The PDK used here is ASAP7 with modified .lib files: the timing, capacitance and power values were changed, while the .lef, .gds and wire RC files are unchanged. All results below are for the modified .lib, and differ from what the original PDK gives.

--- src/rtl/serial_sub_pkg.sv ---
// Shared definitions for the serial arithmetic controllers (subtract today,
// add/compare later).
//   state_t   : controller FSM state encoding
//   cnt_width : bit-position counter width for an n-bit operand, never below 1
package serial_sub_pkg;

  typedef enum logic [1:0] {
    IDLE  = 2'd0,
    SHIFT = 2'd1,
    DONE  = 2'd2
  } state_t;

  function automatic int unsigned cnt_width(input int unsigned n);
    return (n <= 1) ? 1 : $clog2(n);
  endfunction

endpackage

--- src/rtl/fs_cell.sv ---
// 1-bit full subtractor: d = x - y - z, bo = borrow-out.
//   x  in  minuend bit
//   y  in  subtrahend bit
//   z  in  borrow-in
//   d  out difference bit
//   bo out borrow-out
module fs_cell (
  input  logic x,
  input  logic y,
  input  logic z,
  output logic d,
  output logic bo
);

  assign d  = x ^ y ^ z;
  assign bo = (~x & y) | (~(x ^ y) & z);

endmodule

--- src/rtl/serial_sub_ctrl.sv ---
// Bit-serial N-bit subtractor controller. One shared fs_cell is sequenced over
// the operand bits, LSB first, to compute diff = a - b - bin (mod 2^N).
//   clk    in  system clock
//   rst_n  in  synchronous active-low reset
//   start  in  request; accepted only when idle
//   a, b   in  minuend / subtrahend, captured on accepted start
//   bin    in  borrow-in, captured on accepted start
//   diff   out registered result, held until the next completion
//   bout   out registered final borrow-out
//   busy   out high while an operation is in progress
//   done   out one-cycle pulse coincident with the new diff/bout
module serial_sub_ctrl
  import serial_sub_pkg::*;
#(
  parameter int unsigned N = 4
) (
  input  logic         clk,
  input  logic         rst_n,
  input  logic         start,
  input  logic [N-1:0] a,
  input  logic [N-1:0] b,
  input  logic         bin,
  output logic [N-1:0] diff,
  output logic         bout,
  output logic         busy,
  output logic         done
);

  localparam int unsigned CW = cnt_width(N);
  localparam logic [CW-1:0] LAST = CW'(N - 1);

  state_t         state;
  state_t         state_nxt;
  logic [CW-1:0]  cnt;
  logic [N-1:0]   a_sr;
  logic [N-1:0]   b_sr;
  logic [N-1:0]   res_sr;
  logic [N-1:0]   res_nxt;
  logic           brw;
  logic           cell_d;
  logic           cell_bo;
  logic           done_q;

  fs_cell u_cell (
    .x  (a_sr[0]),
    .y  (b_sr[0]),
    .z  (brw),
    .d  (cell_d),
    .bo (cell_bo)
  );

  // State register
  always_ff @(posedge clk) begin
    if (!rst_n) begin
      state <= IDLE;
    end else begin
      state <= state_nxt;
    end
  end

  // Next-state logic
  always_comb begin
    state_nxt = state;
    case (state)
      IDLE:    if (start) state_nxt = SHIFT;
      SHIFT:   if (cnt == LAST) state_nxt = DONE;
      DONE:    state_nxt = IDLE;
      default: state_nxt = IDLE;
    endcase
  end

  // Outputs: busy is a pure state decode; done is registered off the DONE
  // state so it rises together with the diff/bout update.
  always_comb begin
    busy = (state != IDLE);
    done = done_q;
  end

  // New result bit enters at the MSB; written as shift-then-insert so the
  // same expression is valid for N == 1.
  always_comb begin
    res_nxt        = res_sr >> 1;
    res_nxt[N-1]   = cell_d;
  end

  // Datapath: operand/result shift registers, borrow, counter, outputs
  always_ff @(posedge clk) begin
    if (!rst_n) begin
      a_sr   <= '0;
      b_sr   <= '0;
      res_sr <= '0;
      brw    <= 1'b0;
      cnt    <= '0;
      diff   <= '0;
      bout   <= 1'b0;
      done_q <= 1'b0;
    end else begin
      done_q <= (state == DONE);
      case (state)
        IDLE: begin
          if (start) begin
            a_sr   <= a;
            b_sr   <= b;
            res_sr <= '0;
            brw    <= bin;
            cnt    <= '0;
          end
        end
        SHIFT: begin
          res_sr <= res_nxt;
          brw    <= cell_bo;
          a_sr   <= a_sr >> 1;
          b_sr   <= b_sr >> 1;
          cnt    <= cnt + 1'b1;
        end
        DONE: begin
          diff <= res_sr;
          bout <= brw;
        end
        default: ;
      endcase
    end
  end

endmodule

--- config.mk ---
export PLATFORM = asap7
export DESIGN_NAME = serial_sub_ctrl
export DESIGN_NICKNAME = d
export VERILOG_FILES = /design/src/rtl/serial_sub_pkg.sv /design/src/rtl/fs_cell.sv /design/src/rtl/serial_sub_ctrl.sv
export SDC_FILE = /design/constraint.sdc
export NUM_CORES = 1
export LEC_CHECK = 0
export ABC_AREA = 1
export BC_NLDM_LIB_FILES = /design/modified/asap7sc7p5t_AO_RVT_FF_nldm_211120.lib /design/modified/asap7sc7p5t_INVBUF_RVT_FF_nldm_220122.lib /design/modified/asap7sc7p5t_OA_RVT_FF_nldm_211120.lib /design/modified/asap7sc7p5t_SIMPLE_RVT_FF_nldm_211120.lib /design/modified/asap7sc7p5t_SEQ_RVT_FF_nldm_220123.lib
export BUFFER_PORTS_ARGS = -buffer_cell BUFx2_ASAP7_75t_R
export CAP_MARGIN = 20
export CORE_MARGIN = 3
export CORE_UTILIZATION = 56
export CORNER = BC
export DETAILED_ROUTE_END_ITERATION = 12
export PLACE_DENSITY = 0.77
export SLEW_MARGIN = 30
export SYNTH_ARGS = -nofsm -noshare
export SYNTH_HDL_FRONTEND = slang
export SYNTH_SLANG_ARGS = --single-unit
--- constraint.sdc ---
# times in ps, capacitances in fF
create_clock -name clk -period 284 [get_ports clk]
set_clock_uncertainty 10 [all_clocks]
set_input_delay 42.6 -clock clk [delete_from_list [all_inputs] [get_ports clk]]
set_output_delay 42.6 -clock clk [all_outputs]
set_load 0.5 [all_outputs]
--- asap7_excerpts/config.mk ---
# Some lines of asap7/config.mk
# A value set with ?= is a default, which the design's own settings replace.
export DONT_USE_CELLS          = *x1p*_ASAP7* *xp*_ASAP7*
export DONT_USE_CELLS          += SDF* ICG*
export IO_PLACER_H             ?= M4
export IO_PLACER_V             ?= M5
export PLACE_DENSITY ?= 0.60
export MIN_ROUTING_LAYER       ?= M2
export MIN_CLK_ROUTING_LAYER   ?= M4
export MAX_ROUTING_LAYER       ?= M7
--- asap7_excerpts/tech.lef ---
# Some lines of asap7/lef/asap7_tech_1x_201209.lef
LAYER M1
  TYPE ROUTING ;
  DIRECTION VERTICAL ;
  PITCH 0.036 ;
  WIDTH 0.018 ;
END M1
LAYER M2
  TYPE ROUTING ;
  DIRECTION HORIZONTAL ;
  WIDTH 0.018 ;
  PITCH 0.045 0.036 ;
END M2
LAYER M3
  TYPE ROUTING ;
  DIRECTION VERTICAL ;
  PITCH 0.036 ;
  WIDTH 0.018 ;
END M3
LAYER M4
  TYPE ROUTING ;
  DIRECTION HORIZONTAL ;
  PITCH 0.048 ;
  WIDTH 0.024 ;
END M4
LAYER M5
  TYPE ROUTING ;
  DIRECTION VERTICAL ;
  PITCH 0.048 ;
  WIDTH 0.024 ;
END M5
LAYER M6
  TYPE ROUTING ;
  DIRECTION HORIZONTAL ;
  PITCH 0.064 ;
  WIDTH 0.032 ;
END M6
LAYER M7
  TYPE ROUTING ;
  DIRECTION VERTICAL ;
  PITCH 0.064 ;
  WIDTH 0.032 ;
  TYPE ROUTING ;
  DIRECTION VERTICAL ;
END M7
# Some lines of asap7/lef/asap7sc7p5t_28_R_1x_220121a.lef
SITE asap7sc7p5t
  CLASS CORE ;
  SIZE 0.054 BY 0.270 ;
END asap7sc7p5t
--- asap7_excerpts/setRC.tcl ---
# Some lines of asap7/setRC.tcl
# Resistance in kohm and capacitance in fF, per um of wire. Final timing uses extracted values instead.
set_layer_rc -layer M2 -resistance 4.62311E-02 -capacitance 1.84542E-01
set_layer_rc -layer M3 -resistance 3.63251E-02 -capacitance 1.53955E-01
set_layer_rc -layer M4 -resistance 2.03083E-02 -capacitance 1.89434E-01
set_layer_rc -layer M5 -resistance 1.93005E-02 -capacitance 1.71593E-01
set_layer_rc -layer M6 -resistance 1.18619E-02 -capacitance 1.76146E-01
set_layer_rc -layer M7 -resistance 1.25311E-02 -capacitance 1.47030E-01
set_wire_rc -signal -resistance 3.23151E-02 -capacitance 1.73323E-01
set_wire_rc -clock -resistance 5.13971E-02 -capacitance 1.44549E-01
--- asap7_excerpts/modified/cells.lib ---
/* modified .lib: these are not the original PDK's values */
/* Excerpt of the modified library that the flow read. It holds, for a selection of cell families,
   the type with the most total area after synthesis of the first run. Some cells of the worst setup
   path after synthesis of the first run are included. Some of that path's arcs have their delay
   table, with only the index points near the path's slews and loads. The other tables are samples,
   cut to their first index points. Units and nominal conditions, the same in each file, are given
   once. Everything else is left out. */
/* /design/modified/asap7sc7p5t_INVBUF_RVT_FF_nldm_220122.lib (modified) */
library (asap7sc7p5t_INVBUF_RVT_FF_nldm_211120) {
  delay_model : table_lookup;
  capacitive_load_unit (1,ff);
  leakage_power_unit : "1pW";
  time_unit : "1ps";
  voltage_unit : "1V";
  nom_voltage : 0.77;
  lu_table_template (delay_template_7x7_x1) {
    variable_1 : input_net_transition;
    variable_2 : total_output_net_capacitance;
  }
  cell (BUFx6f_ASAP7_75t_R) {
    area : 0.1458;
    leakage_power () {
      value : 161.777;
    }
    pin (Y) {
      direction : output;
      function : "A";
      timing () {
        related_pin : "A";
        timing_sense : positive_unate;
        timing_type : combinational;
        cell_rise (delay_template_7x7_x1) {
          index_1 ("20, 40, 80");
          index_2 ("11.52, 23.04");
          values ( \
            "29.4886, 37.5186", \
            "34.8083, 42.8355", \
            "41.7771, 49.8169" \
          );
        }
        cell_fall (delay_template_7x7_x1) {
          index_1 ("10, 20, 40");
          index_2 ("11.52, 23.04, 46.08");
          values ( \
            "26.2626, 33.4437, 47.1247", \
            "30.7766, 37.9537, 51.6709", \
            "37.6305, 44.9624, 58.7276" \
          );
        }
      }
    }
    pin (A) {
      direction : input;
      capacitance : 1.86642;
    }
  }
  cell (INVx1_ASAP7_75t_R) {
    area : 0.04374;
    leakage_power () {
      value : 24.136;
    }
    pin (Y) {
      direction : output;
      function : "!A";
    }
    pin (A) {
      direction : input;
      capacitance : 0.717902;
    }
  }
  cell (INVx8_ASAP7_75t_R) {
    area : 0.1458;
    pin (Y) {
      direction : output;
      function : "!A";
      timing () {
        related_pin : "A";
        timing_sense : negative_unate;
        timing_type : combinational;
        cell_fall (delay_template_7x7_x1) {
          index_1 ("20, 40, 80");
          index_2 ("5.76, 11.52");
          values ( \
            "13.7424, 18.8977", \
            "16.9551, 24.037", \
            "20.9409, 30.2437" \
          );
        }
      }
    }
    pin (A) {
      direction : input;
      capacitance : 5.37746;
    }
  }
}
/* /design/modified/asap7sc7p5t_OA_RVT_FF_nldm_211120.lib (modified) */
library (asap7sc7p5t_OA_RVT_FF_nldm_211120) {
  lu_table_template (delay_template_7x7_x1) {
    variable_1 : input_net_transition;
    variable_2 : total_output_net_capacitance;
  }
  power_lut_template (power_template_7x7_x1) {
    variable_1 : input_transition_time;
    variable_2 : total_output_net_capacitance;
  }
  cell (OAI21x1_ASAP7_75t_R) {
    area : 0.11664;
    leakage_power () {
      value : 43.0401;
    }
    pin (Y) {
      direction : output;
      function : "(!A1 * !A2) + (!B)";
      timing () {
        related_pin : "A2";
        timing_sense : negative_unate;
        timing_type : combinational;
        cell_rise (delay_template_7x7_x1) {
          index_1 ("10, 20, 40");
          index_2 ("1.44, 2.88, 5.76, 11.52, 23.04, 46.08");
          values ( \
            "11.3436, 15.2763, 23.0592, 38.5594, 69.5071, 131.293", \
            "13.5657, 17.8173, 25.6385, 41.1389, 72.1145, 133.948", \
            "16.8818, 21.8079, 30.5216, 46.0659, 77.08, 139.078" \
          );
        }
      }
      internal_power () {
        related_pin : "B";
        when : "(!A1 * A2)";
        rise_power (power_template_7x7_x1) {
          index_1 ("5, 10");
          index_2 ("0.72, 1.44");
          values ( \
            "0.363148, 0.37017", \
            "0.354735, 0.358973" \
          );
        }
      }
    }
    pin (A1) {
      direction : input;
      capacitance : 1.54901;
    }
    pin (A2) {
      direction : input;
      capacitance : 1.34865;
    }
    pin (B) {
      direction : input;
      capacitance : 1.72361;
    }
  }
}
/* /design/modified/asap7sc7p5t_SIMPLE_RVT_FF_nldm_211120.lib (modified) */
library (asap7sc7p5t_SIMPLE_RVT_FF_nldm_250407) {
  lu_table_template (delay_template_7x7) {
    variable_1 : input_net_transition;
    variable_2 : total_output_net_capacitance;
  }
  power_lut_template (power_template_7x7) {
    variable_1 : input_transition_time;
    variable_2 : total_output_net_capacitance;
  }
  cell (AND2x2_ASAP7_75t_R) {
    area : 0.08748;
    cell_leakage_power : 41.1253;
    leakage_power () {
      value : 41.1253;
    }
    pin (Y) {
      direction : output;
      function : "(A * B)";
      timing () {
        related_pin : "A";
        timing_sense : positive_unate;
        timing_type : combinational;
        cell_rise (delay_template_7x7) {
          index_1 ("5, 10");
          index_2 ("1.44, 2.88, 5.76");
          values ( \
            "19.3509, 22.6644, 28.3801", \
            "20.6426, 23.9529, 29.6611" \
          );
        }
      }
    }
    pin (A) {
      direction : input;
      capacitance : 0.51463;
    }
    pin (B) {
      direction : input;
      capacitance : 0.52508;
    }
  }
  cell (FAx1_ASAP7_75t_R) {
    area : 0.20412;
    cell_leakage_power : 65.4435;
    leakage_power () {
      value : 65.4435;
    }
    pin (CON) {
      direction : output;
      function : "(!A * !B) + (!A * !CI) + (!B * !CI)";
      timing () {
        related_pin : "A";
        timing_sense : negative_unate;
        timing_type : combinational;
        cell_rise (delay_template_7x7) {
          index_1 ("5, 10");
          index_2 ("0.72, 1.44, 2.88");
          values ( \
            "19.805, 25.1347, 35.6768", \
            "21.7146, 27.0621, 37.6356" \
          );
        }
      }
    }
    pin (SN) {
      direction : output;
      function : "(A * B * !CI) + (A * !B * CI) + (!A * B * CI) + (!A * !B * !CI)";
    }
    pin (A) {
      direction : input;
      capacitance : 2.08415;
    }
    pin (B) {
      direction : input;
      capacitance : 2.28682;
    }
    pin (CI) {
      direction : input;
      capacitance : 1.68432;
    }
  }
  cell (NAND2x1_ASAP7_75t_R) {
    area : 0.08748;
    cell_leakage_power : 61.3392;
    leakage_power () {
      value : 61.3392;
    }
    pin (Y) {
      direction : output;
      function : "(!A) + (!B)";
      timing () {
        related_pin : "A";
        timing_sense : negative_unate;
        timing_type : combinational;
        cell_rise (delay_template_7x7) {
          index_1 ("5, 10, 20");
          index_2 ("0.72, 1.44");
          values ( \
            "8.14269, 10.2451", \
            "9.86368, 11.9786", \
            "12.909, 15.4254" \
          );
        }
      }
    }
    pin (A) {
      direction : input;
      capacitance : 1.38109;
    }
    pin (B) {
      direction : input;
      capacitance : 1.3831;
    }
  }
  cell (NOR2x1_ASAP7_75t_R) {
    area : 0.08748;
    cell_leakage_power : 24.3126;
    leakage_power () {
      value : 24.3126;
    }
    pin (Y) {
      direction : output;
      function : "(!A * !B)";
      internal_power () {
        related_pin : "B";
        rise_power (power_template_7x7) {
          index_1 ("5, 10");
          index_2 ("0.72, 1.44, 2.88");
          values ( \
            "0.541983, 0.554508, 0.564582", \
            "0.528057, 0.538444, 0.552133" \
          );
        }
      }
    }
    pin (A) {
      direction : input;
      capacitance : 1.23107;
    }
    pin (B) {
      direction : input;
      capacitance : 1.24773;
    }
  }
  cell (NOR2x2_ASAP7_75t_R) {
    area : 0.1458;
    pin (Y) {
      direction : output;
      function : "(!A * !B)";
      timing () {
        related_pin : "A";
        timing_sense : negative_unate;
        timing_type : combinational;
        cell_fall (delay_template_7x7) {
          index_1 ("10, 20, 40, 80");
          index_2 ("1.44, 2.88");
          values ( \
            "10.7273, 13.0359", \
            "13.6088, 16.5354", \
            "17.4974, 21.3468", \
            "22.7795, 27.7517" \
          );
        }
      }
    }
    pin (A) {
      direction : input;
      capacitance : 2.38239;
    }
    pin (B) {
      direction : input;
      capacitance : 2.51604;
    }
  }
}
/* /design/modified/asap7sc7p5t_SEQ_RVT_FF_nldm_220123.lib (modified) */
library (asap7sc7p5t_SEQ_RVT_FF_nldm_220123) {
  lu_table_template (delay_template_7x7) {
    variable_1 : input_net_transition;
    variable_2 : total_output_net_capacitance;
  }
  power_lut_template (passive_power_template_7x1) {
    variable_1 : input_transition_time;
  }
  cell (DFFHQNx1_ASAP7_75t_R) {
    area : 0.2916;
    leakage_power () {
      value : 108.503;
    }
    pin (QN) {
      direction : output;
      function : "IQN";
      timing () {
        related_pin : "CLK";
        timing_sense : non_unate;
        timing_type : rising_edge;
        cell_rise (delay_template_7x7) {
          index_1 ("5, 10, 20");
          index_2 ("1.44, 2.88");
          values ( \
            "63.0465, 72.3059", \
            "65.6528, 74.9227", \
            "70.0825, 79.3402" \
          );
        }
      }
    }
    pin (CLK) {
      direction : input;
      capacitance : 0.621192;
      internal_power () {
        when : "(!D * !QN)";
        fall_power (passive_power_template_7x1) {
          index_1 ("5, 10, 20");
          values ( \
            "0.620447, 0.615439, 0.610982" \
          );
        }
      }
    }
    pin (D) {
      direction : input;
      capacitance : 0.739406;
    }
    ff (IQN,IQNN) {
      clocked_on : "CLK";
      next_state : "!D";
    }
  }
}
The following results are with the modified .lib, not the original.
The excerpt's cells in the synthesized netlist of the first run
{ "synth_cell_usage": {"columns": ["lib_cell", "count", "total_area_um2"], "rows": [
  ["DFFHQNx1", 23, 6.707],
  ["OAI21x1", 20, 2.333],
  ["NOR2x1", 13, 1.137],
  ["NAND2x1", 11, 0.962],
  ["INVx1", 19, 0.831],
  ["AND2x2", 7, 0.612],
  ["NOR2x2", 3, 0.437],
  ["BUFx6f", 2, 0.292],
  ["FAx1", 1, 0.204],
  ["INVx8", 1, 0.146],
  ["types not in the excerpt (9)", 31, 3.120],
  ["total", 131, 16.782]
]} }

Cell delays on the worst setup path before layout of the first run
Ideal clock, no wire load.
{ "synth_path_start": {"kind": "register to register", "launch_clk_at_ps": 0.0} }
{ "synth_arcs": {"columns": ["lib_cell", "arc", "edges", "in_slew_ps", "load_cap_fF", "cell_delay_ps", "t_out_ps"], "rows": [
  ["DFFHQNx1", "CLK->QN", "rise->rise", 0.0, 1.87, 63.2, 63.2],
  ["BUFx6f", "A->Y", "rise->rise", 33.8, 16.08, 36.4, 99.5],
  ["INVx8", "A->Y", "rise->fall", 29.8, 5.42, 15.0, 114.5],
  ["OAI21x1", "A2->Y", "fall->rise", 18.3, 11.63, 41.0, 155.5],
  ["INVx4", "A->Y", "rise->fall", 76.3, 3.21, 21.0, 176.5],
  ["BUFx6f", "A->Y", "fall->fall", 30.4, 13.85, 35.8, 212.3],
  ["OAI21x1", "A2->Y", "fall->rise", 23.4, 2.30, 16.7, 229.0],
  ["NOR2x2", "A->Y", "rise->fall", 25.3, 0.74, 13.1, 242.1]
]} }
{ "synth_path_end": {"t_arrival_ps": 242.1, "t_required_ps": 254.2, "path_slack_ps": 12.1} }

The following results are with the modified .lib, not the original.
==> out/metrics.yaml, run 1 <==
leakage_uw: 0.00775
setup_viol: 0
port_buffers: 18
syn_inst: 131
root_buffer: "BUFx2"
grt_use_total_pct: 2.78
status: "complete, no violations"
reg2reg_setup_slack_ps: 9
cts.reportedPaths.clkPinSlew_ps: 50
hold_class: "input port to flop"
synthArstFlopShare_pct: 0
first_iter_violations: 38
syn2layout_area_growth_pct: 22.4
critPathCaptureType: "output port"
gp_congestion: 0.492
fillers: 151
boundaryPins: 19
post-route-util_pct: 74.2
rows: 19
synth-main-ff-cell: "DFFHQNx1"
grt_pass1_vias: 1104
cts_tree: "done"
r2r_end: "a_sr[0]"
crit_path_end: "busy"
min_period_over_period_pct: 97.1
synth_area_um2: 16.8
max_slew_margin_pct: 51.3
hpwl_um: 227
gr-total-overflow: 0
clock_path_buffers: 2
crit_start: "state[0]"
timing.final.crit_period_ps: 276
synth_seq_cells: 23
synth_area_per_cell_um2: 0.128
h-tree-depth: 1
firstDrtPassIters: 2
slowest_delay_ps: 95
critPathMaxFanout: 6
worst_slew_pin_slew_ps: 156
synth_warnings: 1
cap_violations: 0
vias: 1087
setup.worst_path.class: "flop to output port"
slowest_stage: "DFFHQNx2"
required_ps: 231
arrival_ps: 223
startpoint_type: "flop"
die_h_um: 11.5
drc_errors: 0
m4_wirelength_um: 25
drive_gt1_share_pct: 44.2
die_w_um: 11.5
reg2reg_from: "state[0]"
cp_top_family: "flip-flops"
via_per_inst: 5.35
worstSkewPairLatency_ps: 59
hold_violations: 0
grt_max_degree: 25
coreArea_um2: 27.7
fmax_mhz: 3630
wl_per_cell_um: 1.45
wl_m3_um: 138
wirelength_um: 294
numCtsBuffers: 3
stdcell_count: 203
path_depth: 3
crit_buf_inv: 2
grt_pass1_wl_um: 487
fin_nets: 179
power_density_nw_per_um2: 12500
place_inst: 186
irDropWorstVdd_mv: 6.38
r2r_cells: 6
cts_sinks: 23
antenna-diode-count: 0
synth_fp_nets: 144
start_util_pct: 60.6
synth_cell_types: 19
antenna_left: 0
m2Wirelength_um: 112
seq_area_frac_synth_pct: 40.0
maxSlewViolCount: 0
die_area_um2: 132
path_cells: "BUFx6f > NAND2x1 > BUFx2"
worst register-to-register path, delay by kind of cell (launching register included):
family	cells	stage delay, ps
buffers and inverters	3	95
DFF	1	95
and+or+nand+nor	1	15
AOI/OAI and AO/OA	2	43
metrics by stage:
step	hold WS, ps	setup WS, ps	total power [µW]	cell area (µm²)	setup TNS [ps]
2_1_floorplan	38.8	12.1	170	16.8	0
3_3_place_gp	46.9	18.4	178	19.1	0
3_5_place_dp	48.0	14.3	179	19.1	0
4_1_cts	0.00423	2.69	254	20.1	0
5_1_grt	12.1	-0.00797	263	20.5	-0.00797
6_report	11.9	8.17	256	20.5	0
cell usage after synthesis, types with 3 or more instances:
cell / count / share of area [%]
AND2x2: 7 / 3.6
NAND2x1: 11 / 5.7
DFFHQNx1: 23 / 40
INVx1: 19 / 5.0
NOR2x1: 13 / 6.8
NOR2x2: 3 / 2.6
OAI22x1: 4 / 3.5
OA21x2: 16 / 9.7
OAI21x1: 20 / 14
where the power goes:
part           internal, µW  switching (µW)  leakage, µW
Sequential              111            4.56      0.00273
Combinational          27.0            40.2      0.00486
Clock                  28.9            44.9     0.000162
Total                   166            89.7      0.00775
sequential cells by signal (all words and copies together), names as in the netlist:
signal  count
a_sr        4
b_sr        4
bout        1
brw         1
cnt         2
diff        4
done        1
res_sr      4
state       2
kinds of logic (layout without fill, tap and decap cells):
group,after synthesis,after routing,share of synthesized area (%)
adders and majority gates,1,1,1.22
buffers and inverters,30,64,11.0
DFF,23,23,40.0
AOI/OAI and AO/OA,40,40,27.1
and+or+nand+nor,37,37,20.7
per-layer routing:
layer / vias up / GRT usage, % / part of all wire, %
M1: 474 / - / -
M2: 570 / 5.80 / 38
M3: 32 / 4.97 / 47
M4: 11 / 1.43 / 8.5
M5: 0 / 1.47 / 6.1
M6: 0 / 0 / 0
M7: - / 0 / 0
placed cells by master, fill, tap and decap left out:
| cell type | count |
|---|---|
| AND2x2 | 7 |
| AND3x1 | 2 |
| BUFx2 | 30 |
| BUFx3 | 6 |
| BUFx6f | 3 |
| DFFHQNx1 | 22 |
| DFFHQNx2 | 1 |
| FAx1 | 1 |
| INVx1 | 19 |
| INVx2 | 2 |
| INVx3 | 2 |
| INVx5 | 1 |
| INVx8 | 1 |
| NAND2x1 | 11 |
| NAND2x2 | 1 |
| NOR2x1 | 13 |
| NOR2x2 | 3 |
| OA21x2 | 16 |
| OAI21x1 | 20 |
| OAI22x1 | 4 |
worst min path at each step:
stage | startpoint | end | depth (start not counted)
floorplan | rst_n | bout | 2
global placement | res_sr[1] | res_sr[0] | 1
detailed placement | res_sr[1] | res_sr[0] | 1
CTS | a[1] | a_sr[1] | 4
global route | start | cnt[0] | 3
finish | start | cnt[0] | 3
area by class of cell:
type	instances	area [µm²]	share of cell area (%)
repair buffers	35	2.78	13.6
flip-flops and latches	23	6.72	32.7
multi-input cells	78	8.22	40.0
well taps	38	1.11	5.39
inverters	25	1.34	6.53
clock buffers	4	0.365	1.77
what timing repair did:
item	CTS	global route
endpoints found under the setup margin	1	4
resized for setup	1	1
setup buffers	1	3
hold endpoints to repair	7	2
gates cloned	0	0
hold buffers	7	2
(Power assumes the default switching activity.)
==> run 2, diff against run 1 <==
- CORE_UTILIZATION: 56 -> 51
- PLACE_DENSITY: 0.77 -> 0.74
- clock period: 284 -> 226 ps (I/O delays scaled with it)
The following results are with the modified .lib, not the original.
==> run 2 against run 1 <==
Setup slack lost 42 ps. Cell area grew 5.5%. The run now ends with setup timing unresolved. Count of clock-buffer cells in the layout shrank 1. Routed wire length shrank 2.4%. Utilization shrank 3.3 points. Clock power grew 2%. Global-route usage shrank 0.13 points. Register-to-register slack lost 43 ps. Sequential power grew 26%. Worst hold slack lost 7.1 ps. Largest cell class unchanged. Via count grew 1.2%. Critical endpoint is now a_sr[0].
==> out/metrics.yaml, run 2 (same netlist as run 1, synthesis figures left out) <==
rsz0062_at_grt: "yes"
setup.worst_path.class: "flop to flop"
cellInternalPower_uw: 197
port_buffers: 18
die_h_um: 11.7
required_ps: 257
die_area_um2: 138
vias: 1100
m4_wirelength_um: 29
multi_input_area_um2: 8.51
grt_max_degree: 25
combPwrFrac_pct: 29.2
hold_path_depth: 6
min_period_over_period_pct: 115
numCtsBuffers: 3
clock_path_buffers: 2
cts_sinks: 23
cts.reportedPaths.clkPinSlew_ps: 48
p_sw_share_pct: 36.3
worstSkewPairLatency_ps: 58
leakage_uw: 0.00862
drive_gt1_share_pct: 50.3
worst_slew_pin_slew_ps: 62.3
gr-total-overflow: 0
h-tree-depth: 1
start_util_pct: 54.8
power_density_nw_per_um2: 14300
rows: 20
boundaryPins: 19
fmax_mhz: 3850
drc_errors: 0
timing.final.crit_period_ps: 260
cap_violations: 0
status: "finished with violations"
first_iter_violations: 1
grt_use_total_pct: 2.66
hold_violations: 0
critPathCaptureType: "flop"
hold_class: "input port to flop"
clkPwrFrac_pct: 24.1
irDropWorstVdd_mv: 7.31
fin_nets: 183
coreArea_um2: 30.6
hpwl_um: 223
wirelength_um: 287
r2r_cells: 6
gp_congestion: 0.462
root_buffer: "BUFx2"
fillers: 169
arrival_ps: 291
final_cell_mix: "24 x BUFx2, 22 x DFFHQNx1, 20 x OAI21x1, 16 x OA21x2, 14 x INVx1"
cts_tree: "done"
wl_per_cell_um: 1.37
violations: "setup timing"
antenna-diode-count: 0
max_slew_margin_pct: 80.5
syn2layout_area_growth_pct: 29.2
startpoint_type: "flop"
wl_m3_um: 126
m2Wirelength_um: 111
power_frac_seq_pct: 46.6
dp_slack_ps: -29.2
p_switching_uw: 113
grt_pass1_wl_um: 483
setup_viol: 21
register_area_um2: 6.72
grt_pass1_vias: 1134
die_w_um: 11.7
maxSlewViolCount: 0
antenna_left: 0
placed_cell_area_um2: 19.9
layout.cells.most_common: "BUFx2"
firstDrtPassIters: 2
final_cell_area_um2: 21.7
worst_slack_ps: -34.0
via_per_inst: 5.26
critPathMaxFanout: 11
## run 2: cell types whose count changed in the layout (fill, tap and decap cells not counted), sizes merged
| cell | previous run | this run |
|---|---|---|
| BUF | 39 | 42 |
| INV | 25 | 26 |
## run 2: final timing paths
check | from | slack, ps | endpoint
worst max register to register | state[0] | -34 | a_sr[0]
worst min-delay path | b[0] | 5 | b_sr[0]
worst max-delay path | state[0] | -34 | a_sr[0]
worst min register to register | res_sr[1] | 52 | res_sr[0]
## run 2: area by class of cell
cell class / instances / share of cell area [%]
Timing Repair Buffer: 39 / 16.3
Tap cell: 40 / 5.38
Multi-Input combinational cell: 78 / 39.3
Sequential cell: 23 / 31.0
Clock buffer: 3 / 1.01
Inverter: 25 / 6.79
Clock inverter: 1 / 0.202
## run 2: worst max-delay path, stage by stage (launching register included)
cell	delay [ps]
DFFHQNx2	94
BUFx6f	33
INVx8	14
OAI21x1	21
INVx5	41
OAI21x1	14
NOR2x1	12
## run 2: through the flow
step	instances	power, µW	utilization [%]	TNS (ps)	hold WS (ps)
after detailed placement	193	229	64.9	-473	48.4
after CTS	209	310	70.1	-450	4.57
final	209	310	70.8	-452	4.77
after global routing	209	320	70.8	-588	3.91
after floorplan	131	214	-	-424	30.1
after global placement	193	229	64.9	-451	47.0
## run 2: repair_timing
action / CTS / global route
setup endpoints to repair: 25 / 29
setup buffers: 3 / 0
hold buffers: 9 / 0
gates resized for setup: 11 / 11
cloned: 0 / 0
hold endpoints to repair: 9 / 0
pin swaps: 1 / 4
## run 2: power groups by stage
stage / Clock (µW) / Combinational (µW) / Sequential, µW
global route: 80.2 / 94.5 / 145
floorplan: 0 / 65.7 / 148
global placement: 0 / 79.3 / 149
detailed placement: 0 / 79.8 / 149
CTS: 75.5 / 90.3 / 145
finish: 74.9 / 90.7 / 145
## run 2: metal layers
metal  GRT usage, %  share of wire [%]  vias to the layer above
M1                -                  -                      482
M2             5.64                 39                      576
M3             4.61                 44                       30
M4             1.48                 10                       12
M5             1.37                7.0                        0
M6                0                  0                        0
M7                0                  0                        -
==> run 3, diff against run 2 <==
- CORE_UTILIZATION: 51 -> 56
- PLACE_DENSITY: 0.74 -> 0.77
- clock period: 226 -> 260 ps (I/O delays scaled with it)
The following results are with the modified .lib, not the original.
==> run 3 against run 2 <==
The run still ends with setup timing unresolved. Utilization increased by 5.5 points. Largest cell class unchanged. Global-route usage increased by 0.18 points. Worst hold slack improved by 6.7 ps. Total power decreased by 13%. Clock power decreased by 14%. Highest routed layer unchanged.
==> out/metrics.yaml, run 3 (same netlist as run 1, synthesis figures left out) <==
total_power_uw: 269
grt_max_degree: 25
critPathCaptureType: "flop"
arrival_ps: 296
hpwl_um: 224
clkPwrFrac_pct: 24.0
coreArea_um2: 27.7
worst_slew_pin_slew_ps: 156
antenna_left: 0
fmax_mhz: 3790
clock_path_buffers: 2
leakage_uw: 0.00812
numCtsBuffers: 3
maxSlewViolCount: 0
fin_nets: 182
setup.worst_path.class: "flop to flop"
path_cells: "BUFx6f > INVx8 > OAI21x1 > BUFx6f > AND2x4 > OA21x2"
cp_common_cell: "BUFx6f"
cap_violations: 0
drc_errors: 0
start_util_pct: 60.6
die_area_um2: 132
final_cell_mix: "29 x BUFx2, 22 x DFFHQNx1, 20 x OAI21x1, 19 x INVx1, 16 x OA21x2"
layout.cells.most_common: "BUFx2"
r2r_cells: 6
cts.reportedPaths.clkPinSlew_ps: 48
cts_tree: "done"
vias: 1129
p_sw_share_pct: 36.6
required_ps: 292
via_per_inst: 5.48
gr-total-overflow: 0
boundaryPins: 19
setup_viol: 5
hold_path_depth: 6
multi_input_area_um2: 8.57
grt_use_total_pct: 2.84
port_buffers: 18
first_iter_violations: 0
grt_pass1_vias: 1109
rows: 19
m4_wirelength_um: 23
worst_slack_ps: -4.17
critPathMaxFanout: 6
antenna-diode-count: 0
die_h_um: 11.5
firstDrtPassIters: 1
rsz0062_at_grt: "yes"
worstSkewPairLatency_ps: 58
crit_buf_inv: 3
path_depth: 6
p_switching_uw: 98.6
status: "finished with violations"
whs_ps: 11.5
fillers: 149
power_frac_seq_pct: 46.7
cts_sinks: 23
hold_class: "input port to flop"
drive_gt1_share_pct: 48.2
slowest_delay_ps: 92
wl_per_cell_um: 1.41
m2Wirelength_um: 116
h-tree-depth: 1
wl_m3_um: 138
cellInternalPower_uw: 170
irDropWorstVdd_mv: 6.47
violations: "setup timing"
slowest_stage: "DFFHQNx2"
die_w_um: 11.5
stdcell_count: 206
min_period_over_period_pct: 102
root_buffer: "BUFx2"
wirelength_um: 291
startpoint_type: "flop"
combPwrFrac_pct: 29.3
gp_congestion: 0.489
grt_pass1_wl_um: 501
register_area_um2: 6.72
max_slew_margin_pct: 51.3
cp_top_family: "flip-flops"
syn2layout_area_growth_pct: 25.9
place_inst: 187
timing.final.crit_period_ps: 264
power_density_nw_per_um2: 12700
hold_violations: 0
run 3: cell count changes in the layout (fill, tap and decap cells not counted), sizes merged:
| cell | delta |
|---|---|
| BUF | -2 |
| INV | +1 |
run 3: power by group through the flow:
stage                     Clock, µW  Sequential [µW]  Combinational [µW]
after floorplan                   0              129                57.1
after global placement            0              130                64.9
after detailed placement          0              130                65.4
after CTS                      65.1              126                76.7
after global routing           68.4              126                82.1
final                          64.5              126                78.7
run 3: worst reg2reg max path: stages, from the launching register on:
cell and delay, ps:
DFFHQNx2 92, BUFx6f 30, INVx8 13, OAI21x1 32
BUFx6f 35, AND2x4 20, OA21x2 16
run 3: per-layer routing:
layer | global-route usage [%] | vias to the layer above | part of all wire (%)
M1 | - | 480 | -
M2 | 5.85 | 606 | 40
M3 | 5.64 | 34 | 47
M4 | 1.49 | 9 | 7.9
M5 | 0.750 | 0 | 4.5
M6 | 0 | 0 | 0
M7 | 0 | - | 0
run 3: area by class of cell:
| class | count | share of cell area (%) |
|---|---|---|
| clock buffers | 3 | 1.04 |
| inverters | 25 | 6.42 |
| repair buffers | 37 | 14.4 |
| repair inverters | 1 | 0.345 |
| well taps | 38 | 5.25 |
| flip-flops and latches | 23 | 31.8 |
| multi-input cells | 78 | 40.6 |
| clock inverters | 1 | 0.207 |
run 3: timing repair:
item | in CTS | in global routing
hold buffers | 6 | 3
pin swaps | 3 | 8
cloned | 1 | 0
gates resized for setup | 8 | 2
setup endpoints to repair | 13 | 12
hold endpoints to repair | 6 | 3
setup buffers | 5 | 0
run 3: final timing paths:
check	slack, ps	endpoint	startpoint
min	11	b_sr[0]	b[0]
max reg2reg	-4	a_sr[3]	state[0]
min reg2reg	51	res_sr[0]	res_sr[1]
max	-4	a_sr[3]	state[0]
run 3: stage by stage:
step / setup WS [ps] / utilization, % / TNS (ps) / instance area, µm²
after floorplan: -11.9 / - / -53.5 / 16.8
after global routing: -7.89 / 76.3 / -49.9 / 21.1
after global placement: -11.6 / 69.3 / -59.7 / 19.2
final: -4.17 / 76.3 / -9.95 / 21.1
after detailed placement: -16.0 / 69.3 / -89.4 / 19.2
after CTS: -3.63 / 75.1 / -6.75 / 20.8
